`src/rtl/alu_pkg.sv`:
```
// Shared constants for the 32-bit ALU: op encoding, flag bit positions and widths.
package alu_pkg;

    localparam int XLEN   = 32;
    localparam int OP_W   = 4;
    localparam int FLAG_W = 4;

    localparam int FLAG_N = 3;
    localparam int FLAG_Z = 2;
    localparam int FLAG_C = 1;
    localparam int FLAG_V = 0;

    typedef enum logic [OP_W-1:0] {
        ALU_ADD  = 4'd0,
        ALU_SUB  = 4'd1,
        ALU_AND  = 4'd2,
        ALU_OR   = 4'd3,
        ALU_XOR  = 4'd4,
        ALU_SLL  = 4'd5,
        ALU_SRL  = 4'd6,
        ALU_SRA  = 4'd7,
        ALU_SLT  = 4'd8,
        ALU_SLTU = 4'd9
    } alu_op_e;

    // Ops that drive the shared adder in subtract mode (b inverted, carry-in 1).
    function automatic logic is_sub_op(input logic [OP_W-1:0] op);
        return (op == ALU_SUB) || (op == ALU_SLT) || (op == ALU_SLTU);
    endfunction

    // Ops whose C and V flags come from the adder; everything else forces them to 0.
    function automatic logic is_arith_op(input logic [OP_W-1:0] op);
        return (op == ALU_ADD) || is_sub_op(op);
    endfunction

endpackage

```
`src/rtl/alu_adder.sv`:
```
// 32-bit ripple-style adder with carry-in; reports carry out of bit 31 and signed overflow.
module alu_adder
    import alu_pkg::*;
(
    input  logic [XLEN-1:0] a,
    input  logic [XLEN-1:0] b,
    input  logic            cin,
    output logic [XLEN-1:0] sum,
    output logic            cout,
    output logic            ovf
);

    assign {cout, sum} = {1'b0, a} + {1'b0, b} + {{XLEN{1'b0}}, cin};

    // Overflow: same-sign operands (b as presented, i.e. already inverted for subtract)
    // yielding a sum of the opposite sign.
    assign ovf = (a[XLEN-1] == b[XLEN-1]) && (sum[XLEN-1] != a[XLEN-1]);

endmodule

```
`src/rtl/alu_unit.sv`:
```
// Combinational 32-bit ALU with registered result/flags capture.
// Define ALU_SHIFT_EN to build the barrel shifter; otherwise ops 5-7 act as reserved.
module alu_unit
    import alu_pkg::*;
(
    input  logic              clk,
    input  logic              rst,
    input  logic [XLEN-1:0]   a,
    input  logic [XLEN-1:0]   b,
    input  logic [OP_W-1:0]   op,
    output logic [XLEN-1:0]   res,
    output logic [FLAG_W-1:0] flags,
    output logic [XLEN-1:0]   res_q,
    output logic [FLAG_W-1:0] flags_q
);

    logic            sub_mode;
    logic [XLEN-1:0] add_b;
    logic [XLEN-1:0] add_sum;
    logic            add_cout;
    logic            add_ovf;

    assign sub_mode = is_sub_op(op);
    assign add_b    = sub_mode ? ~b : b;

    alu_adder u_adder (
        .a    (a),
        .b    (add_b),
        .cin  (sub_mode),
        .sum  (add_sum),
        .cout (add_cout),
        .ovf  (add_ovf)
    );

`ifdef ALU_SHIFT_EN
    logic [4:0] shamt;
    assign shamt = b[4:0];
`endif

    always_comb begin
        // NOTE: default first so every path assigns res and no latch is inferred.
        res = '0;
        case (op)
            ALU_ADD,
            ALU_SUB:  res = add_sum;
            ALU_AND:  res = a & b;
            ALU_OR:   res = a | b;
            ALU_XOR:  res = a ^ b;
`ifdef ALU_SHIFT_EN
            ALU_SLL:  res = a << shamt;
            ALU_SRL:  res = a >> shamt;
            ALU_SRA:  res = XLEN'($signed(a) >>> shamt);
`endif
            // Signed less-than is N xor V of a-b; unsigned less-than is a borrow.
            ALU_SLT:  res = {{(XLEN-1){1'b0}}, add_sum[XLEN-1] ^ add_ovf};
            ALU_SLTU: res = {{(XLEN-1){1'b0}}, ~add_cout};
            default:  res = '0;
        endcase
    end

    always_comb begin
        flags         = '0;
        flags[FLAG_N] = res[XLEN-1];
        flags[FLAG_Z] = (res == '0);
        flags[FLAG_C] = is_arith_op(op) & add_cout;
        flags[FLAG_V] = is_arith_op(op) & add_ovf;
    end

    always_ff @(posedge clk) begin
        // NOTE: non-blocking assignments for state; reset is synchronous and wins over capture.
        if (rst) begin
            res_q   <= '0;
            flags_q <= '0;
        end else begin
            res_q   <= res;
            flags_q <= flags;
        end
    end

endmodule

```
`config.mk`:
```
export PLATFORM = ihp-sg13g2
export DESIGN_NAME = alu_unit
export DESIGN_NICKNAME = d
export VERILOG_FILES = /design/src/rtl/alu_pkg.sv /design/src/rtl/alu_adder.sv /design/src/rtl/alu_unit.sv
export SDC_FILE = /design/constraint.sdc
export NUM_CORES = 1
export LEC_CHECK = 0
export BUFFER_PORTS_ARGS = -buffer_cell sg13g2_buf_1
export CAP_MARGIN = 30
export CORE_MARGIN = 30
export CORE_UTILIZATION = 55
export CTS_CLUSTER_DIAMETER = 120
export CTS_CLUSTER_SIZE = 8
export DETAILED_ROUTE_END_ITERATION = 12
export GPL_ROUTABILITY_DRIVEN = 0
export PLACE_DENSITY = 0.74
export RECOVER_POWER = 50
export SLEW_MARGIN = 20
export SYNTH_ARGS = -nofsm -noshare
export SYNTH_HDL_FRONTEND = slang
export SYNTH_SLANG_ARGS = --single-unit
```
`constraint.sdc`:
```
create_clock -name clk -period 3.65 [get_ports clk]
set_clock_uncertainty 0.2 [all_clocks]
set_input_delay 0.365 -clock clk [delete_from_list [all_inputs] [get_ports clk]]
set_output_delay 0.365 -clock clk [all_outputs]
set_load 0.03 [all_outputs]
```
Word-level counts from Yosys, hierarchy flattened
Cells that the tools add are included.
Widths: inputs -> output; s select.
- eq/ne operators: 8
- add/subtract/negate cells: 2
- bitwise gates (word level): 8
- reduce and logical (&&, ||, !) cells: 7
- muxes and demuxes: 2
- operator list (operator ; count):
    $pmux 32 s6 ; 1
    $add 32x32->33 ; 1
    $add 33x1->33 ; 1
    $and 32x32->32 ; 1
    $logic_not 32->1 ; 1
    $mux 32 ; 1
    $not 32->32 ; 1
    $or 32x32->32 ; 1
    $xor 32x32->32 ; 1
    $eq 4x2->1 const B ; 2
    $eq 4x4->1 const B ; 2
    $eq 4x1->1 const B ; 1
    $eq 4x3->1 const B ; 1
    $logic_not 4->1 ; 1
    $logic_or 1x1->1 ; 3
    $and 1x1->1 ; 2
    $reduce_or 2->1 ; 1
    $eq 1x1->1 ; 1
    $logic_and 1x1->1 ; 1
    $ne 1x1->1 ; 1
    $not 1->1 ; 1
    $xor 1x1->1 ; 1
- input bits: 70
- logic and storage cells: 29
- flip-flop bits (word level): 36
- output and inout bits: 72

Longest topological paths before layout
Gate-level depths: netlist of run 1.
- depth after elaboration: 11
- depth in mapped cells: 18
- mapped depth without buffers: 12

By module
From an unflattened synthesis of run 1, not the netlist that was laid out.
- cell total of the unflattened synthesis: 704
- area total of the unflattened synthesis: 8513.9 sq um
- by module, submodules not included (module ; cells an instance ; times used ; sequential area each (sq um) ; area each (sq um)):
    alu_unit ; 447 ; 1 ; 1714.6 ; 5850.5
    alu_adder ; 257 ; 1 ; 0.0 ; 2663.4

Worst setup path after synthesis of run 1
OpenSTA, ideal clock, no wires.
- kind: in2out
- start: input op[1]
- end: output flags[2]
- slack: 430 ps
- arrival: 2655 ps
- stages on the path: 16
- cells stage by stage: buf_8 > or2_1 > buf_8 > buf_8 > o21ai_1 > nand4_1 > nor4_2 > and3_1 > and3_1 > buf_2 > or3_1 > nand3b_1 > or4_1 > nor4_1 > nand4_1 > nor2_1
- RTL lines (element ; line ; RTL):
    from (decl) ; alu_unit.sv:10 ; input logic [OP_W-1:0] op,
    $eq 4x1->1 or $eq 4x4->1 (tied branches) ; alu_pkg.sv:28, alu_unit.sv:43 ;
    $logic_or 1x1->1 (2 in series) ; alu_pkg.sv:28 ; return (op == ALU_SUB) || (op == ALU_SLT) || (op == ALU_SLTU);
    $mux 32 ; alu_unit.sv:24 ; assign add_b = sub_mode ? ~b : b;
    $add 32x32->33 ; alu_adder.sv:13 ; assign {cout, sum} = {1'b0, a} + {1'b0, b} + {{XLEN{1'b0}}, cin};
    $add 33x1->33 ; alu_adder.sv:13 ;
    $pmux 32 s6 (*) ; alu_unit.sv:43 ; case (op)
    via res[22] ; alu_unit.sv:11 ; output logic [XLEN-1:0] res,
    $logic_not 32->1 (*) ; alu_unit.sv:64 ; flags[FLAG_Z] = (res == '0);
    to (decl) ; alu_unit.sv:12 ; output logic [FLAG_W-1:0] flags,
The timed path passes the listed nets; every way through them passes the cells marked *.

Worst setup path after layout of run 1
- start: input op[2]
- end: output flags[2]
- longest elaborated chain between the ends: 11
- ends and longest elaborated chain (element ; line ; RTL):
    $eq 4x1->1 or $eq 4x4->1 (tied branches) ; alu_pkg.sv:28, alu_unit.sv:43 ;
    $logic_or 1x1->1 (2 in series) ; alu_pkg.sv:28 ;
    $mux 32 ; alu_unit.sv:24 ;
    $add 32x32->33 ; alu_adder.sv:13 ;
    $add 33x1->33 ; alu_adder.sv:13 ;
    $ne 1x1->1 ; alu_adder.sv:17 ; assign ovf = (a[XLEN-1] == b[XLEN-1]) && (sum[XLEN-1] != a[XLEN-1]);
    $logic_and 1x1->1 ; alu_adder.sv:17 ;
    $xor 1x1->1 ; alu_unit.sv:55 ; ALU_SLT: res = {{(XLEN-1){1'b0}}, add_sum[XLEN-1] ^ add_ovf};
    $pmux 32 s6 (*) ; alu_unit.sv:43 ;
    $logic_not 32->1 (*) ; alu_unit.sv:64 ;
Every way passes the cells marked *; elsewhere a longest branch is shown, timed or not.

==> impl_metrics.csv, run 1 <==
group,metric,value,unit
status,status,"completed",
routing,drt-initial-drc-count,855,
setup_path,cp.required,3080,ps
timing,fin_crit_sh,0.969,
timing,finalHoldViolations,0,
yosys,ys_ff_latch,35,
timing,drv_fanout,0,
timing,setup_viol,0,
cts,cts_sinks,35,
yosys,synthCells,1253,
yosys,yosysTopAreaCellShare,0.125,
setup_path,path_cells,"buf_1, or2_1, buf_2, o21ai_1, and2_1, and4_1, and3_1, and3_1, a221oi_1, buf_2, buf_1, o21ai_1, nand3_1, nor4_2, nand4_1, buf_2, nor2_1, buf_2",
setup_path,worst-path-buf-inv,6,
timing,relSlewSlack,0.834,
setup_path,crit_arrival,2970,ps
floorplanning,dieHeight,218,um
cts,cts_tree,"done",
final_layout,drive_gt1_frac,0.0541,
final_layout,nNetsFinal,1582,
setup_path,cp-start-kind,"input port",
setup_path,crit_family,"simple AND/OR/NAND/NOR gates",
timing,min_period,3540,ps
floorplanning,rows,41,
final_layout,multi_input_area,0.0105,mm2
final_layout,antenna_cells,0,
pwr,p_comb_frac,0.494,
grt,grt_pass1_wl,61600,um
yosys,synth_cell_types,36,
setup_path,cp_slowest_cell,"o21ai_1",
pwr,p_seq_frac,0.335,
routing,wl_per_cell,27.3,um
floorplanning,die_w,218,um
grt,antenna_found_initial,0,
grt,grt_max_degree,9,
pwr,p_leak,602,nW
floorplanning,die-area,0.0476,mm2
pwr,swShare,0.377,
yosys,yosysWarnings,1,
yosys,syn_area_per_cell,11.0,um2
cts,cts.clk_slew.worst_paths,20,ps
floorplanning,start_util,0.562,
floorplanning,io_pins,142,
cts,ctsRootBufferMaster,"buf_8",
grt,gr-usage-all-layers,0.108,
yosys,yosysSeqAreaShare,0.125,
placed_design,numPortBuffers,141,
timing,tightest_slew,416,ps
setup_path,path_max_fanout,8,
setup_path,critPathMaxStageDelay,210,ps
routing,wirelength,41400,um
setup_path,crit_top_cell,"buf_2",
pwr,vdd_drop_max,0.00102,V
timing,fmax,283,MHz
final_layout,syn2layout_area_growth,14.7,%
timing,setup_ws,114,ps
setup_path,endpoint_kind,"output pin",
grt,overflow,0,
pwr,intPower,0.00103,W
final_layout,design_area,0.0158,mm2
pwr,powerDensity,105,mW/mm2
routing,vias,10100,
final_layout,fillCellCount,1428,
run,cap_violations,0,
grt,grt_pass1_vias,9285,
placed_design,hpwl,34800,um
yosys,synth.area.top_cells,"dfrbpq_1, o21ai_1, a21oi_1",
hold_path,hold_class,"input port to flop",
cts,cts_buffer_depth,2,
timing,slew_viol_final,0,
routing,ant_nets,0,
placed_design,post_dp_cell_area,0.0152,mm2
yosys,synth.cell_area,0.0138,mm2
final_layout,layout_common_cells,"buf_1, o21ai_1, a21oi_1",
timing,timing.hold.ws,191,ps
yosys,yosysTopAreaCell,"dfrbpq_1",
setup_path,critPathKind,"input port to output pin",
floorplanning,coreArea,0.0245,mm2
routing,dr.pass1.iters,5,
final_layout,layout_commonest_cell,"buf_1",
placed_design,dp_cells,1477,
routing,drc,0,
cts,cts_buffers,9,
final_layout,register_area,0.00171,mm2
pwr,clockPowerShare,0.171,
cts,h-tree-depth,3,
routing,viasPerCell,6.66,
placed_design,place_ws,-155,ps
final_layout,instances_no_fill,1515,
pwr,p_switching,0.000625,W
floorplanning,taps,0,
## synth_stat cells
library cell  instances
a21o_1               29
a21oi_1             113
a21oi_2               3
a221oi_1             39
a22oi_1              55
and2_1               46
and3_1               23
and4_1                5
buf_1                92
buf_16                1
buf_2                22
buf_4                12
buf_8                11
dfrbpq_1             35
inv_1                63
mux2_1               20
nand2_1              78
nand2_2               1
nand2b_1             30
nand3_1              62
nand3b_1             18
nand4_1              30
nor2_1               88
nor2_2                2
nor2b_1              38
nor3_1               51
nor3_2                2
nor4_1               30
nor4_2                2
o21ai_1             127
or2_1                31
or3_1                 9
or4_1                 7
tiehi                 1
xnor2_1              58
xor2_1               19
## state kept, by name, summed over array words and instances (netlist names)
signal   flops
flags_q      4
res_q       31
## worst paths after layout
check / start / end / cells past startpoint
setup / recovery: op[2] / flags[2] / 18
hold / removal: rst / flags_q[1] / 2
## metrics by stage
step,power (W),setup TNS [ps],util
floorplan,0.00113,0,-
global placement,0.00133,-104,0.620
detailed placement,0.00134,-155,0.620
CTS,0.00163,0,0.632
global route,0.00175,-37.8,0.645
finish,0.00166,0,0.645
## power by group through the flow
stage | clock network [W] | logic (W) | registers (W)
floorplan | 0 | 0.000548 | 0.000586
detailed placement | 0 | 0.000783 | 0.000561
global placement | 0 | 0.000770 | 0.000560
CTS | 0.000289 | 0.000788 | 0.000557
global route | 0.000305 | 0.000887 | 0.000557
finish | 0.000284 | 0.000820 | 0.000556
## area by class of cell
type / count / share of cell area
clock buffers: 9 / 0.0135
multi-input cells: 1016 / 0.663
clock inverters: 5 / 0.00172
flip-flops and latches: 35 / 0.109
tie cells: 35 / 0.0161
repair buffers: 352 / 0.175
inverters: 63 / 0.0217
## layer usage
metal   global-route usage  wire length [um]  vias to the layer above
Metal1                   -                 -                     4934
Metal2               0.259             18900                     4575
Metal3               0.176             18900                      574
Metal4             0.00744              3460                        3
Metal5                   0                39                        -
## repair_timing
| action | in CTS | in global routing |
|---|---|---|
| gates resized for setup | 3 | 36 |
| setup endpoints to repair | 1 | 4 |
| setup buffers | 3 | 21 |
| pin swaps | 3 | 23 |
| hold buffers | 0 | 0 |
## cells by family (layout without fill, tap and decap cells)
logic type | Yosys count | in the layout | synth area share
mux | 20 | 20 | 0.0264
compound gates | 366 | 366 | 0.273
xor+xnor | 77 | 77 | 0.0812
simple gates | 553 | 553 | 0.372
other cells | 1 | 35 | 0.000527
flops | 35 | 35 | 0.125
buf+inv | 201 | 429 | 0.123
Power figures use the tool's default switching activity.
==> inputs of run 2 (changes only) <==
==> constraint.sdc (replaced) <==
create_clock -name clk -period 3.65 [get_ports clk]
set_clock_uncertainty 0.2 [all_clocks]
set_input_delay 0.73 -clock clk [delete_from_list [all_inputs] [get_ports clk]]
set_output_delay 0.73 -clock clk [all_outputs]
set_load 0.03 [all_outputs]
==> run 2 against run 1 <==
- highest routed layer unchanged
- the run now ends with setup timing unresolved
- first-iteration DRC count is 130% higher
- wire length is 45% higher
- flip-flop and latch count stayed put
- cell count is 29% higher
==> impl_metrics.csv, run 2 (synthesis gave the netlist of run 1 again) <==
group,metric,value,unit
status,status,"finished, violations left",
status,violations,"setup timing",
grt,grt_pass1_vias,11600,
final_layout,antenna_cells,0,
setup_path,path_cells,"buf_16, or2_2, buf_8, buf_16, o21ai_1, buf_2, nand4_1, a221oi_1, nor2_1, a21oi_2, a221oi_1, buf_2, buf_8, buf_8, o21ai_1, nand3_1, nor4_2, nand4_1, buf_4, nor2_2, buf_8",
placed_design,post_dp_cell_area,0.0184,mm2
floorplanning,die-area,0.0476,mm2
routing,metal3RoutedLength,23100,um
timing,setup_ws,-892,ps
routing,wl_metal2,24400,um
final_layout,largest_reg_flops,31,
timing,rsz0062_at_grt,"true",
placed_design,dp_cells,1850,
grt,overflow,0,
routing,vias,13800,
grt,grt_max_degree,9,
timing,slew_viol_final,0,
final_layout,multi_input_area,0.0107,mm2
timing,timing.hold.ws,602,ps
routing,dr.pass1.iters,5,
pwr,p_total,0.00206,W
final_layout,instances_no_fill,1961,
pwr,vdd_drop_max,0.00312,V
pwr,powerDensity,100,mW/mm2
timing,min_period,4540,ps
timing,drv_fanout,0,
routing,ant_nets,0,
setup_path,crit_top_cell,"buf_8",
routing,metal4_length,12200,um
timing,finalHoldViolations,0,
final_layout,top_register,"res_q",
hold_path,hold_class,"input port to flop",
floorplanning,io_pins,142,
cts,ctsRootBufferMaster,"buf_8",
floorplanning,start_util,0.562,
setup_path,crit_arrival,3610,ps
grt,grt_pass1_wl,78900,um
setup_path,cp.required,2720,ps
grt,antenna_found_initial,0,
final_layout,layout_commonest_cell,"buf_1",
timing,setup_viol,22,
setup_path,endpoint_kind,"output pin",
floorplanning,taps,0,
final_layout,fillCellCount,917,
routing,viasPerCell,7.06,
floorplanning,die_w,218,um
cts,cts_buffers,9,
routing,highest_layer,"Metal5",
placed_design,hpwl,39900,um
run,cap_violations,0,
final_layout,layout_common_cells,"buf_1, o21ai_1, a21oi_1",
placed_design,numPortBuffers,141,
setup_path,cp-start-kind,"input port",
setup_path,critPathLaunch,"op[2]",
timing,fmax,220,MHz
cts,cts_buffer_depth,2,
final_layout,register_area,0.00171,mm2
cts,hold_buffers,0,
final_layout,drive_gt1_frac,0.126,
timing,relSlewSlack,0.868,
routing,wl_per_cell,30.6,um
hold_path,min-delay-start,"rst",
cts,h-tree-depth,3,
floorplanning,rows,41,
cts,cts_sinks,35,
setup_path,critPathMaxStageDelay,270,ps
final_layout,design_area,0.0205,mm2
floorplanning,coreArea,0.0245,mm2
timing,tightest_slew,332,ps
pwr,p_leak,431,nW
setup_path,cp_slowest_cell,"a221oi_1",
final_layout,nNetsFinal,2028,
setup_path,critPathKind,"input port to output pin",
grt,gr-usage-all-layers,0.139,
floorplanning,dieHeight,218,um
setup_path,path_max_fanout,7,
final_layout,top_regs,"res_q: 31 flops, flags_q: 4 flops",
final_layout,syn2layout_area_growth,49.1,%
routing,drt-initial-drc-count,2004,
routing,drc,0,
cts,cts_tree,"done",
cts,cts.clk_slew.worst_paths,30,ps
timing,fin_crit_sh,1.24,
routing,wirelength,60000,um
## run 2: changes by cell type in the layout (fill, tap and decap cells not counted), sizes merged
cell	change
buf	+446
## run 2: worst max-delay path: cells and delay by family
family / cells / cell delay [ps]
simple gates: 7 / 1220
buf+inv: 9 / 890
compound gates: 5 / 760
## run 2: where the power goes
group	internal, W	switching [W]
Sequential	0.000553	0.00000669
Clock	0.000185	0.000127
Combinational	0.000499	0.000685
## run 2: through the flow
stage / worst slack [ps] / TNS, ps / util
final: -892 / -5760 / 0.838
after global routing: -925 / -7920 / 0.838
after CTS: -544 / -2500 / 0.800
after detailed placement: -675 / -4360 / 0.752
after global placement: -563 / -3070 / 0.752
after floorplan: -200 / -200 / -
## run 2: layout make-up
| cell class | instances | area share |
|---|---|---|
| Timing Repair Buffer | 798 | 0.352 |
| Clock inverter | 5 | 0.00133 |
| Sequential cell | 35 | 0.0836 |
| Multi-Input combinational cell | 1016 | 0.523 |
| Tie cell | 35 | 0.0124 |
| Clock buffer | 9 | 0.0103 |
| Inverter | 63 | 0.0175 |
## run 2: what timing repair did
| action | CTS | global route |
|---|---|---|
| resized for setup | 78 | 131 |
| setup endpoints to repair | 19 | 28 |
| pin swaps | 42 | 69 |
| setup buffers | 72 | 58 |
## run 2: worst paths after layout
| path | end | slack, ps | depth (start not counted) |
|---|---|---|---|
| hold / removal | res_q[30] | 600 | 2 |
| setup / recovery | flags[2] | -890 | 21 |
## run 2: routing by layer
metal	vias up	track usage
Metal1	5854	-
Metal2	6148	0.352
Metal3	1743	0.198
Metal4	92	0.0248
Metal5	-	0
==> inputs of run 3 (changes only) <==
- CTS_BUF_LIST: not set -> sg13g2_buf_16
==> run 3 against run 2 <==
- the run still ends with setup timing unresolved
- wire length is 2.1% lower
- sequential share of layout area hardly changed
- final area is 0.26% higher
- non-clock buffer count is 14 lower
- worst setup slack better by 83 ps
- global-route usage is 0.17 points lower
- first-iteration DRC count is 11% lower
- critical path depth is 2 lower
- critical endpoint unchanged
==> impl_metrics.csv, run 3 (synthesis gave the netlist of run 1 again) <==
group,metric,value,unit
hold_path,min_delay_path_depth,2,
final_layout,top_register,"res_q",
floorplanning,taps,0,
cts,ctsRootBufferMaster,"buf_16",
routing,wl_per_cell,30.2,um
cts,hold_buffers,0,
cts,cts_sinks,35,
final_layout,antenna_cells,0,
timing,setup_ws,-809,ps
floorplanning,coreArea,0.0245,mm2
cts,cts.clk_slew.worst_paths,20,ps
floorplanning,die_w,218,um
grt,gr-usage-all-layers,0.137,
setup_path,crit_top_cell,"nand4_1",
timing,tightest_slew,329,ps
timing,setup_viol,20,
status,violations,"setup timing",
routing,dr.pass1.iters,5,
status,status,"finished, violations left",
hold_path,hold_class,"input port to flop",
pwr,p_leak,431,nW
setup_path,crit_arrival,3530,ps
pwr,vdd_drop_max,0.00165,V
grt,grt_max_degree,9,
grt,antenna_found_initial,0,
cts,cts_buffers,9,
setup_path,critPathMaxStageDelay,290,ps
timing,drv_fanout,0,
setup_path,cp_slowest_cell,"nand4_1",
cts,cts_buffer_depth,2,
floorplanning,die-area,0.0476,mm2
final_layout,drive_gt1_frac,0.121,
setup_path,endpoint_kind,"output pin",
final_layout,top_regs,"res_q: 31 flops, flags_q: 4 flops",
cts,cts_tree,"done",
hold_path,min-delay-start,"rst",
cts,h-tree-depth,3,
floorplanning,start_util,0.562,
final_layout,largest_reg_flops,31,
hold_path,hold_end,"flags_q[3]",
routing,viasPerCell,6.96,
timing,relSlewSlack,0.869,
floorplanning,dieHeight,218,um
setup_path,critPathKind,"input port to output pin",
run,cap_violations,0,
placed_design,hpwl,39900,um
placed_design,place_ws,-675,ps
final_layout,utilization,0.841,
grt,grt_pass1_vias,11500,
grt,overflow,0,
routing,drt-initial-drc-count,1785,
setup_path,crit_family,"simple AND/OR/NAND/NOR gates",
setup_path,cp-start-kind,"input port",
floorplanning,io_pins,142,
setup_path,cp.required,2720,ps
timing,slew_viol_final,0,
final_layout,nNetsFinal,2014,
placed_design,numPortBuffers,141,
timing,fmax,224,MHz
timing,rsz0062_at_grt,"true",
floorplanning,rows,41,
setup_path,worst-path-buf-inv,7,
grt,grt_pass1_wl,77800,um
timing,finalHoldViolations,0,
timing,min_period,4460,ps
setup_path,path_max_fanout,7,
final_layout,syn2layout_area_growth,49.5,%
routing,drc,0,
routing,wirelength,58800,um
routing,ant_nets,0,
final_layout,layout_common_cells,"buf_1, o21ai_1, a21oi_1",
final_layout,fillCellCount,904,
final_layout,layout_commonest_cell,"buf_1",
routing,vias,13600,
setup_path,path_cells,"buf_16, or2_2, buf_8, buf_16, o21ai_1, buf_2, nand4_1, a221oi_1, nor2_1, a21oi_2, a221oi_1, buf_2, mux2_2, nand4_1, nor4_2, nand4_1, buf_4, nor2_2, buf_8",
timing,fin_crit_sh,1.22,
pwr,powerDensity,108,mW/mm2
run 3: cell count changes in the layout (fill, tap and decap cells not counted), moves of 3 or more:
cell / delta
buf_1: -3
buf_16: +13
buf_2: -7
buf_4: +7
buf_8: -24
run 3: per-stage QoR:
step	area (um2)	hold slack, ps	total power (W)	cells	TNS, ps
floorplan	14000	728	0.00113	1287	-200
global placement	18400	726	0.00146	1850	-3070
detailed placement	18400	729	0.00149	1850	-4360
CTS	19600	553	0.00204	1910	-2140
global route	20600	601	0.00230	1947	-7630
finish	20600	615	0.00222	1947	-5660
run 3: layout make-up:
class | instances | area [um2] | area share
timing repair buffer | 784 | 7070 | 0.344
multi-input combinational | 1016 | 10700 | 0.522
inverter | 63 | 357 | 0.0174
clock inverter | 5 | 27.2 | 0.00132
clock buffer | 9 | 408 | 0.0198
tie | 35 | 254 | 0.0123
sequential | 35 | 1710 | 0.0833
run 3: repair_timing:
item / 4_1_cts / 5_1_grt
setup buffers: 48 / 56
cloned: 0 / 0
setup endpoints to repair: 20 / 26
pin swaps: 37 / 74
gates resized for setup: 64 / 121
run 3: how the worst max path moves through the flow:
stage / end / start / slack (ps) / cells past startpoint
2_1_floorplan: flags[2] / op[1] / -200 / 16
3_3_place_gp: flags[2] / op[3] / -560 / 18
3_5_place_dp: flags[2] / op[3] / -670 / 18
4_1_cts: flags[2] / op[1] / -430 / 19
5_1_grt: flags[2] / op[2] / -880 / 23
6_report: flags[2] / op[2] / -810 / 19
run 3: metal layers:
metal	wire (um)	part of all wire	vias to the layer above	track usage
Metal5	331	0.0056	-	0
Metal4	11300	0.19	60	0.0220
Metal3	22700	0.39	1588	0.196
Metal2	24400	0.42	6089	0.349
Metal1	-	-	5814	-
run 3: report_power, final:
part,total [W],switching [W],internal (W)
Clock,0.000516,0.000154,0.000362
Sequential,0.000561,0.00000748,0.000553
Combinational,0.00115,0.000671,0.000475
Total,0.00222,0.000832,0.00139
